$ cat src/rtl/joint_pwm_ctrl.sv
// Joint PWM sequencer: clamps and slew-limits the host duty command and inserts
// dead time on direction reversal. A stall supervisor latches a fault when the
// joint is driven hard but the encoder does not move.
module joint_pwm_ctrl #(
    parameter int unsigned UPDATE_DIV  = 1000,
    parameter int unsigned SLEW_STEP   = 100,
    parameter int unsigned DUTY_MAX    = 100000,
    parameter int unsigned DEADTIME    = 5000,
    parameter int unsigned STALL_MIN   = 20000,
    parameter int unsigned STALL_TICKS = 1000,
    parameter int unsigned ENC_BITS    = 32
) (
    input  logic                clk,
    input  logic                rst_n,
    input  logic                enable_in,
    input  logic signed [31:0]  cmd,
    input  logic [ENC_BITS-1:0] enc_pos,
    output logic signed [31:0]  duty_out,
    output logic                joint_enable,
    output logic                fault,
    output logic [1:0]          state
);

    typedef enum logic [1:0] {
        StIdle  = 2'd0,
        StRun   = 2'd1,
        StDead  = 2'd2,
        StFault = 2'd3
    } state_e;

    // Direction codes for last_dir and signs of target/duty
    localparam logic [1:0] DirNone = 2'b00;
    localparam logic [1:0] DirPos  = 2'b01;
    localparam logic [1:0] DirNeg  = 2'b10;

    localparam logic signed [32:0] DutyMax33 = 33'(DUTY_MAX);
    localparam logic signed [31:0] DutyMax   = 32'(DUTY_MAX);
    localparam logic signed [31:0] Step      = 32'(SLEW_STEP);
    localparam logic signed [31:0] StallMin  = 32'(STALL_MIN);
    localparam logic [31:0]        PrescLast = 32'(UPDATE_DIV - 1);
    localparam logic [31:0]        DeadLast  = 32'(DEADTIME - 1);
    localparam logic [31:0]        StallLim  = 32'(STALL_TICKS);

    function automatic logic [1:0] dir_of(input logic signed [31:0] v);
        if (v == '0) begin
            return DirNone;
        end else if (v[31]) begin
            return DirNeg;
        end else begin
            return DirPos;
        end
    endfunction

    state_e                state_q, state_d;
    logic signed [31:0]    duty_out_q, duty_out_d;
    logic                  joint_enable_q, joint_enable_d;
    logic                  fault_q, fault_d;
    logic [1:0]            last_dir_q, last_dir_d;
    logic [31:0]           presc_q, presc_d;
    logic [31:0]           stall_q, stall_d;
    logic [31:0]           dead_q, dead_d;
    logic [ENC_BITS-1:0]   enc_snap_q, enc_snap_d;

    logic signed [32:0]    cmd_ext;
    logic signed [31:0]    target;
    logic                  tick;
    logic signed [31:0]    duty_abs;
    logic signed [31:0]    rev_abs;
    logic signed [31:0]    rev_duty;
    logic signed [31:0]    diff;
    logic signed [31:0]    slew_duty;
    logic [1:0]            tgt_dir;
    logic [1:0]            duty_dir;
    logic                  reversal;
    logic                  dead_entry;
    logic                  stall_cond;
    logic [31:0]           stall_next;

    // Clamp the command in 33 bits so the most negative cmd cannot wrap
    always_comb begin
        cmd_ext = 33'(cmd);
        if (cmd_ext > DutyMax33) begin
            target = DutyMax;
        end else if (cmd_ext < -DutyMax33) begin
            target = -DutyMax;
        end else begin
            target = cmd;
        end
    end

    assign tick = (presc_q == PrescLast);

    // Candidate duty values for a reversal step (toward zero) and a normal slew step
    always_comb begin
        duty_abs = duty_out_q[31] ? -duty_out_q : duty_out_q;
        if (duty_abs > Step) begin
            rev_abs = duty_abs - Step;
        end else begin
            rev_abs = '0;
        end
        rev_duty = duty_out_q[31] ? -rev_abs : rev_abs;

        diff = target - duty_out_q;
        if (diff > Step) begin
            slew_duty = duty_out_q + Step;
        end else if (diff < -Step) begin
            slew_duty = duty_out_q - Step;
        end else begin
            slew_duty = target;
        end
    end

    // Rule qualifiers for the RUN tick decision and stall supervision
    always_comb begin
        tgt_dir    = dir_of(target);
        duty_dir   = dir_of(duty_out_q);
        reversal   = (duty_dir != DirNone) && (tgt_dir != DirNone) && (tgt_dir != duty_dir);
        dead_entry = (duty_dir == DirNone) && (tgt_dir != DirNone) &&
                     (last_dir_q != DirNone) && (tgt_dir != last_dir_q);
        stall_cond = (duty_abs >= StallMin) && (enc_pos == enc_snap_q);
        stall_next = stall_cond ? (stall_q + 32'd1) : '0;
    end

    // Next-state and registered-output logic of the sequencer
    always_comb begin
        state_d        = state_q;
        duty_out_d     = duty_out_q;
        joint_enable_d = joint_enable_q;
        fault_d        = fault_q;
        last_dir_d     = last_dir_q;
        stall_d        = stall_q;
        dead_d         = dead_q;
        presc_d        = tick ? '0 : (presc_q + 32'd1);
        enc_snap_d     = tick ? enc_pos : enc_snap_q;

        unique case (state_q)
            StIdle: begin
                duty_out_d     = '0;
                joint_enable_d = 1'b0;
                fault_d        = 1'b0;
                if (enable_in) begin
                    state_d        = StRun;
                    joint_enable_d = 1'b1;
                    stall_d        = '0;
                end
            end

            StRun: begin
                if (!enable_in) begin
                    state_d        = StIdle;
                    duty_out_d     = '0;
                    joint_enable_d = 1'b0;
                    last_dir_d     = DirNone;
                end else if (tick) begin
                    // Stall wins over any slew action in the same tick
                    if (stall_next >= StallLim) begin
                        state_d        = StFault;
                        duty_out_d     = '0;
                        joint_enable_d = 1'b0;
                        fault_d        = 1'b1;
                        stall_d        = '0;
                    end else begin
                        stall_d = stall_next;
                        if (reversal) begin
                            duty_out_d = rev_duty;
                        end else if (dead_entry) begin
                            state_d = StDead;
                            dead_d  = '0;
                        end else begin
                            duty_out_d = slew_duty;
                            if (slew_duty != '0) begin
                                last_dir_d = dir_of(slew_duty);
                            end
                        end
                    end
                end
            end

            StDead: begin
                duty_out_d = '0;
                if (!enable_in) begin
                    state_d        = StIdle;
                    joint_enable_d = 1'b0;
                    last_dir_d     = DirNone;
                end else if (dead_q == DeadLast) begin
                    state_d    = StRun;
                    last_dir_d = tgt_dir;
                    stall_d    = '0;
                end else begin
                    dead_d = dead_q + 32'd1;
                end
            end

            StFault: begin
                duty_out_d     = '0;
                joint_enable_d = 1'b0;
                fault_d        = 1'b1;
                if (!enable_in) begin
                    state_d    = StIdle;
                    fault_d    = 1'b0;
                    last_dir_d = DirNone;
                end
            end

            default: begin
                state_d = StIdle;
            end
        endcase
    end

    // State and output registers with asynchronous active-low reset
    always_ff @(posedge clk or negedge rst_n) begin
        if (!rst_n) begin
            state_q        <= StIdle;
            duty_out_q     <= '0;
            joint_enable_q <= 1'b0;
            fault_q        <= 1'b0;
            last_dir_q     <= DirNone;
            presc_q        <= '0;
            stall_q        <= '0;
            dead_q         <= '0;
            enc_snap_q     <= '0;
        end else begin
            state_q        <= state_d;
            duty_out_q     <= duty_out_d;
            joint_enable_q <= joint_enable_d;
            fault_q        <= fault_d;
            last_dir_q     <= last_dir_d;
            presc_q        <= presc_d;
            stall_q        <= stall_d;
            dead_q         <= dead_d;
            enc_snap_q     <= enc_snap_d;
        end
    end

    assign duty_out     = duty_out_q;
    assign joint_enable = joint_enable_q;
    assign fault        = fault_q;
    assign state        = state_q;

endmodule
$ cat config.mk
export PLATFORM = ihp-sg13g2
export DESIGN_NAME = joint_pwm_ctrl
export DESIGN_NICKNAME = d
export VERILOG_FILES = /design/src/rtl/joint_pwm_ctrl.sv
export SDC_FILE = /design/constraint.sdc
export NUM_CORES = 1
export LEC_CHECK = 0
export BUFFER_PORTS_ARGS = -buffer_cell sg13g2_buf_1
export CAP_MARGIN = 10
export CORE_MARGIN = 24
export CORE_UTILIZATION = 45
export CTS_BUF_LIST = sg13g2_buf_2 sg13g2_buf_4 sg13g2_buf_8
export DETAILED_ROUTE_END_ITERATION = 10
export PLACE_DENSITY_LB_ADDON = 0.2
export SYNTH_ARGS = -nofsm -noshare
export SYNTH_HDL_FRONTEND = slang
export SYNTH_SLANG_ARGS = --single-unit
$ cat constraint.sdc
create_clock -name clk -period 5.8 [get_ports clk]
set_input_delay 0.29 -clock clk [delete_from_list [all_inputs] [get_ports clk]]
set_output_delay 0.29 -clock clk [all_outputs]
set_load 0.005 [all_outputs]
# == Word-level counts from Yosys, hierarchy flattened ==
# Cells that the tools add are included.
# totals
in_bits,67
ff_bits,166
# op_classes
order_cmp,7
add_sub_neg,9
reduce_logical,27
n_mux,65
n_eq_ne,30
# op_table
op,count
$mux W32,27
$pmux W32 S2,2
$add A32 B1 Y32 const B,3
$logic_not A32 Y1,3
$pmux W32 S3,1
$gt A32 B8 Y1 const B,2
$neg A32 Y32,2
$sub A32 B8 Y32 const B,2
$mux W2,23
$add A32 B8 Y32 const B,1
$eq A32 B10 Y1 const B,1
$eq A32 B13 Y1 const B,1
$eq A32 B32 Y1,1
$ge A32 B10 Y1 const B,1
$ge A32 B16 Y1 const B,1
$gt A32 B18 Y1 const B,1
$lt A32 B18 Y1 const B,1
$lt A32 B8 Y1 const B,1
$reduce_bool A32 Y1,1
$sub A32 B32 Y32,1
$ne A2 B2 Y1 const B,12
$ne A3 B3 Y1 const B,7
$reduce_and A8 Y1,2
$reduce_and A6 Y1,2
18 further kinds,39

# == Logic depth before layout (Yosys ltp) ==
# Gate-level depths: netlist of run 1.
# depth
word_depth,16
depth_mapped,32

# == Worst setup path before layout of run 1 ==
# Ideal clock, no wire load.
# synth_timing
kind,input to register
start,input port cmd[0]
end,register last_dir_q[0]
setup_slack_ps,1925
n_path_buf,7
path_stages,27
arrival_ps,3753
setup_time_ps,122
path_cell_list,buf_4 > nor4_2 > nand4_1 > a221oi_1 > buf_2 > a22oi_1 > buf_4 > buf_8 > mux2_1 > nor2b_1 > nand3_1 > and4_1 > buf_8 > o21ai_1 > mux2_1 > or4_1 > or4_1 > nor4_2 > a21o_1 > buf_2 > buf_4 > a22oi_1 > nor4_2 > nand4_1 > or4_1 > o21ai_1 > o21ai_1
# synth_between
elab_chain_len,16
elab_cells_between_ends,37
classes_between,add/sub: 1; order compare: 4; eq/ne: 5; mux: 17; reduce/logical: 10
# synth_rtl
item,line,source
from (decl),16,"input logic signed [31:0] cmd,"
$lt A32 B18 Y1,84,end else if (cmd_ext < -DutyMax33) begin
$mux W32,84,
$mux W32 *,82,if (cmd_ext > DutyMax33) begin
$sub A32 B32 Y32,103,diff = target - duty_out_q;
$lt A32 B8 Y1,106,end else if (diff < -Step) begin
$mux W32,106,
$mux W32,104,if (diff > Step) begin
$logic_not A32 Y1 or $mux W2 (tied branches),"45, 47",
$mux W2,45,if (v == '0) begin
$mux W2,171,if (slew_duty != '0) begin
$mux W2,166,end else if (dead_entry) begin
$mux W2,164,if (reversal) begin
$mux W2,156,if (stall_next >= StallLim) begin
$mux W2,154,end else if (tick) begin
$mux W2,149,if (!enable_in) begin
$pmux W2 S3,136,unique case (state_q)
to (signal assigned),218,last_dir_q <= DirNone;
to (signal assigned),228,last_dir_q <= last_dir_d;
to (decl),58,"logic [1:0] last_dir_q, last_dir_d;"
# Every way passes the cells marked *; elsewhere a longest branch is shown, timed or not. The select of a mux whose other input is x is not followed.
# A chain may end at the register's enable or synchronous reset.

# == Final worst setup path of run 1 ==
# layout_timing
start,input port cmd[14]
end,register last_dir_q[1]
# Same word-level chain as after synthesis.

==> results.toml, run 1 <==
[status]
outcome = "finished, violations left"
violations = "fanout limit"

[clocking]
cts_tree = "built"
post-cts-setup-buffers = 0
cts_resized = 0
numCtsBuffers = 49
htree_levels = 5
cts_root_buffer = "buf_8"
cts.sinks = 144
clk_latency_ns = 0.31
clkTransAtPathRegs_ns = 0.03
clk_path_buf_depth = 3
cts-hold-fix-buffers = 0

[finish]
seq_area_um2 = 7050
layout.cells.non_filler = 2252
multi_input_area_um2 = 17200
antenna_cells = 0
fin_area_um2 = 28000
fillers = 3724
drive_gt1_frac = 0.0306
area_growth_pct = 2.81
nets = 2305

[critical_path]
cp_slowest_cell = "a221oi_1"
r2r-end = "last_dir_q[1]"
r2r_slack_ns = 1.19
end_kind = "register"
path_max_fanout = 8
r2r_cells = 21
crit_path_end = "last_dir_q[1]"
cp_data_arrival_time_ns = 5.20
r2r-start = "duty_out[9]"
max_stage_delay_ns = 0.37
crit_path_start_kind = "input port"
criticalPathCategory = "input port to register"
required_ns = 5.96
startpoint = "cmd[14]"

[yosys]
ys_warn_count = 1
synthCells = 2196
netlist_top_cells_area = "dfrbpq_1 26%, o21ai_1 8.4%, nor2_1 6.1%"
yosys.area.top_type = "dfrbpq_1"
netlist_area_um2 = 27200
syn-num-nets = 2263
synth_top_area_frac = 0.259
ys.flop_type = "dfrbpq_1"
yosysSeqAreaShare = 0.259
yosysMostFrequentCell = "o21ai_1"
yosysUniqueCellTypes = 34
syn_avg_cell_area_um2 = 12.4
synth-seq-cells = 144
yosys-top-cells-count = "252 x o21ai_1, 227 x nor2_1, 208 x buf_1, 194 x nand2_1, 144 x dfrbpq_1"

[floorplanning]
num_io_pins = 103
initial_core_util = 0.457
die_area_um2 = 86300
die_h_um = 294
rows = 64
die_x_um = 294
nWellTaps = 0
core_um2 = 59500

[power_and_ir_drop]
finalPower_mw = 2.57
p_leak_nw = 2070
peakVddDrop_mv = 1.66
power_density_nw_per_um2 = 91.8

[route]
drc = 0
top_layer_used = "Metal5"
wirelength_um = 68600
metal4WireLength_um = 4080
wl_per_cell_um = 30.4
drtIter0Drc = 915
wl_metal2_um = 32400
postRouteAntennaNets = 0
via_count = 15700
wl_metal3_um = 32000
dr.pass1.iters = 6
post_drt_via_cell_ratio = 6.96

[job]
cap_violations = 0

[grt]
grt.total_usage = 0.103
grt_pass1_vias = 15700
grt_overflow_total = 0
grt_start_max_net_pins = 17
grt_pass1_wl_um = 106000
antenna_found_initial = 0

[sta]
rsz0062_at_grt = "false"
period_minus_slack_ns = 5.04
slew_headroom = 0.808
setup_viol = 0
hold_violations = 0
finalCritPeriodShare = 0.869
worst_slew_pin_slew_ns = 0.482
fmax_ghz = 0.198
drv_fanout = 1
final_max_slew_viol_count = 0
tns_ns = 0
clock_skew_ns = 0.0119

[placement]
place.gp.congestion = 0.559
post-place-cells = 2187
port-buffer-count = 102
dpl.hpwl_um = 55800
place_area_um2 = 26700

[min_path]
worstHoldPathType = "input port to register"
-- cell type report --
| type | count | area share |
|---|---|---|
| Clock buffer | 49 | 0.0413 |
| Inverter | 77 | 0.0151 |
| Sequential cell | 144 | 0.252 |
| Clock inverter | 16 | 0.00311 |
| Timing Repair Buffer | 276 | 0.0716 |
| Multi-Input combinational cell | 1690 | 0.617 |
-- where the power goes --
group / switching [mW] / total, mW / internal (mW)
Sequential: 0.00593 / 1.36 / 1.36
Clock: 0.342 / 0.970 / 0.626
Combinational: 0.154 / 0.233 / 0.0794
-- worst min path at each step --
stage	start	to	slack [ns]	depth (start not counted)
global placement	presc_q[2]	presc_q[2]	0.27	1
floorplan	presc_q[1]	presc_q[1]	0.26	1
finish	enc_pos[23]	enc_snap_q[23]	0.20	2
detailed placement	presc_q[1]	presc_q[1]	0.27	1
global route	enc_pos[31]	enc_snap_q[31]	0.17	2
CTS	enc_pos[31]	enc_snap_q[31]	0.17	2
-- cell families (layout without fill, tap and decap cells) --
family / count (synthesis) / after routing / synth area share
simple gates: 966 / 966 / 0.322
compound gates: 487 / 487 / 0.176
buf+inv: 362 / 418 / 0.107
xor+xnor: 166 / 166 / 0.0886
flops: 144 / 144 / 0.259
mux: 71 / 71 / 0.0474
-- flip-flops by register name, summed over array words and instances (netlist names) --
name and flops:
dead_q 32, duty_out 32, enc_snap_q 32, fault 1, joint_enable 1, last_dir_q 2
presc_q 32, stall_q 10, state 2
-- worst max-delay path, delay by kind of cell --
family / cells / cell delay (ns)
buf+inv: 4 / 0.73
simple gates: 8 / 1.59
compound gates: 13 / 2.58
-- cell usage in the layout, fill, tap and decap left out --
cell / count
nor4_1: 38
buf_8: 49
nand3b_1: 15
a221oi_1: 28
a21o_1: 32
and4_1: 21
nor3_1: 60
a21oi_2: 4
buf_1: 276
a22oi_1: 46
nand4_1: 61
inv_2: 1
or4_1: 12
xor2_1: 70
o21ai_1: 252
a21oi_1: 125
and3_1: 32
nor4_2: 9
nand3_1: 88
nand2_2: 3
dfrbpq_1: 144
nor3_2: 3
nand2_1: 194
nand2b_1: 46
nor2_1: 227
xnor2_1: 96
and2_1: 80
inv_1: 92
or3_1: 22
nor2b_1: 32
or2_1: 23
mux2_1: 71
-- per-layer routing --
| layer | GRT usage | vias to the layer above |
|---|---|---|
| Metal4 | 0.00559 | 12 |
| Metal1 | - | 7690 |
| Metal2 | 0.239 | 7361 |
| Metal5 | 0 | - |
| Metal3 | 0.174 | 605 |
-- through the flow --
step	setup slack, ns	hold WS (ns)	util
final	0.760	0.201	0.470
after detailed placement	0.589	0.274	0.449
after CTS	0.890	0.173	0.470
after global routing	0.391	0.166	0.470
after floorplan	1.92	0.257	-
after global placement	0.755	0.269	0.449
Power figures use the tool's default switching activity.
==> run 2: changes to the inputs <==
Settings changed: CORE_UTILIZATION 45 to 60.
==> results.toml, run 2 (synthesis gave the netlist of run 1 again) <==
[clocking]
cts_resized = 0
cts_root_buffer = "buf_8"
post-cts-setup-buffers = 0
cts-hold-fix-buffers = 0
cts_tree = "built"
clk_latency_ns = 0.30
htree_levels = 5
cts.sinks = 144
clkTransAtPathRegs_ns = 0.03
clk_path_buf_depth = 3
numCtsBuffers = 49

[critical_path]
startpoint = "cmd[25]"
cp_num_buf_inv = 3
cp_top_family = "simple AND/OR/NAND/NOR gates"
cp_cell_sequence = "buf_1 -> nor4_2 -> nand4_1 -> a221oi_1 -> a22oi_1 -> buf_1 -> buf_1 -> o21ai_1 -> and4_1 -> o21ai_1 -> a221oi_1 -> o21ai_1 -> a221oi_1 -> nor2b_1 -> a221oi_1 -> and4_1 -> nand2_1 -> nand2_1 -> nor3_1 -> nor4_1 -> nand4_1 -> or4_1 -> o21ai_1 -> o21ai_1"
cp_common_cell = "o21ai_1"
criticalPathCategory = "input port to register"
end_kind = "register"
cp_data_arrival_time_ns = 5.32
r2r-start = "duty_out[0]"
path_max_fanout = 8
max_stage_delay_ns = 0.44
crit_path_start_kind = "input port"
cp_slowest_cell = "nand4_1"
required_ns = 5.98

[sta]
setup_viol = 0
final_max_slew_viol_count = 0
hold_violations = 0
worst_slew_pin_slew_ns = 0.484
finalCritPeriodShare = 0.886
timing.hold.ws_ns = 0.201
slew_headroom = 0.807
tns_ns = 0
drv_fanout = 1
fmax_ghz = 0.195
worst_slack_ns = 0.660
clock_skew_ns = 0.0109
rsz0062_at_grt = "false"
period_minus_slack_ns = 5.14

[route]
via_count = 15900
postRouteAntennaNets = 0
wl_metal3_um = 30500
wirelength_um = 65800
wl_per_cell_um = 29.3
wl_metal2_um = 29500
drtIter0Drc = 1235
dr.pass1.iters = 5
top_layer_used = "Metal5"
drc = 0
metal4WireLength_um = 5650
post_drt_via_cell_ratio = 7.10

[floorplanning]
nWellTaps = 0
core_um2 = 44200
num_io_pins = 103
die_h_um = 261
die_x_um = 261
initial_core_util = 0.615
die_area_um2 = 68100
rows = 55

[power_and_ir_drop]
peakVddDrop_mv = 1.87
p_leak_nw = 1140
p_comb_frac = 0.091
power_density_nw_per_um2 = 91.4
power_frac_clock = 0.375
pwr-share-seq = 0.534
p_sw_frac = 0.192
p_sw_mw = 0.490
p_int_mw = 2.06

[finish]
drive_gt1_frac = 0.0307
final_cell_mix = "270 x buf_1, 252 x o21ai_1, 227 x nor2_1"
nets = 2299
antenna_cells = 0
final_common_cell = "buf_1"
fillers = 2412
area_growth_pct = 2.65

[grt]
grt_start_max_net_pins = 17
grt_pass1_vias = 15300
grt_pass1_wl_um = 102000
grt_overflow_total = 0
antenna_found_initial = 0
grt.total_usage = 0.124

[min_path]
worstHoldPathType = "input port to register"
min-delay-start = "enc_pos[23]"

[job]
cap_violations = 0

[placement]
place_ws_ns = 0.475
place.gp.congestion = 0.573
dpl.hpwl_um = 53000
port-buffer-count = 102

[status]
violations = "fanout limit"
outcome = "finished, violations left"
==> run 2: cell types whose count changed in the layout (fill, tap and decap cells not counted), sizes merged <==
cell / delta
buf: -6
==> run 2: per-stage QoR <==
stage	cell area [um2]	total power, mW	utilization	cells
after global placement	26700	1.59	0.603	2181
after CTS	27900	2.55	0.632	2246
final	27900	2.55	0.632	2246
after floorplan	27200	1.53	-	2196
after global routing	27900	2.63	0.632	2246
after detailed placement	26700	1.60	0.603	2181
==> run 2: worst register-to-register path, delay by kind of cell (launching register included) <==
| family | cells | stage delay [ns] |
|---|---|---|
| AOI/OAI and AO/OA | 9 | 1.46 |
| xor gates and xnor gates | 1 | 0.21 |
| DFF | 1 | 0.26 |
| and+or+nand+nor | 10 | 2.48 |
==> run 2: layout make-up <==
| class | instances | area [um2] | area share |
|---|---|---|---|
| clock buffer | 49 | 1160 | 0.0414 |
| clock inverter | 16 | 87.1 | 0.00312 |
| inverter | 77 | 421 | 0.0151 |
| multi-input combinational | 1690 | 17200 | 0.618 |
| sequential | 144 | 7050 | 0.253 |
| timing repair buffer | 270 | 1960 | 0.0702 |
==> run 2: final timing paths <==
kind | to | slack [ns] | cells past startpoint
setup reg to reg | duty_out[28] | 1.27 | 20
min in group asynchronous | enc_snap_q[3] | 0.26 | 1
max in group asynchronous | stall_q[2] | 4.20 | 7
hold reg to reg | presc_q[0] | 0.28 | 1
hold / removal | enc_snap_q[23] | 0.20 | 2
setup / recovery | last_dir_q[0] | 0.66 | 24
==> run 2: power by group through the flow <==
| stage | Combinational [mW] | Clock, mW | Sequential, mW |
|---|---|---|---|
| final | 0.233 | 0.957 | 1.36 |
| after global routing | 0.255 | 1.01 | 1.36 |
| after CTS | 0.228 | 0.962 | 1.36 |
| after detailed placement | 0.226 | 0 | 1.37 |
| after global placement | 0.221 | 0 | 1.37 |
| after floorplan | 0.162 | 0 | 1.37 |
==> run 2: per-layer routing <==
| metal | vias to the layer above | track usage |
|---|---|---|
| Metal1 | 7687 | - |
| Metal3 | 891 | 0.207 |
| Metal5 | - | 0 |
| Metal2 | 7327 | 0.292 |
| Metal4 | 32 | 0.00636 |
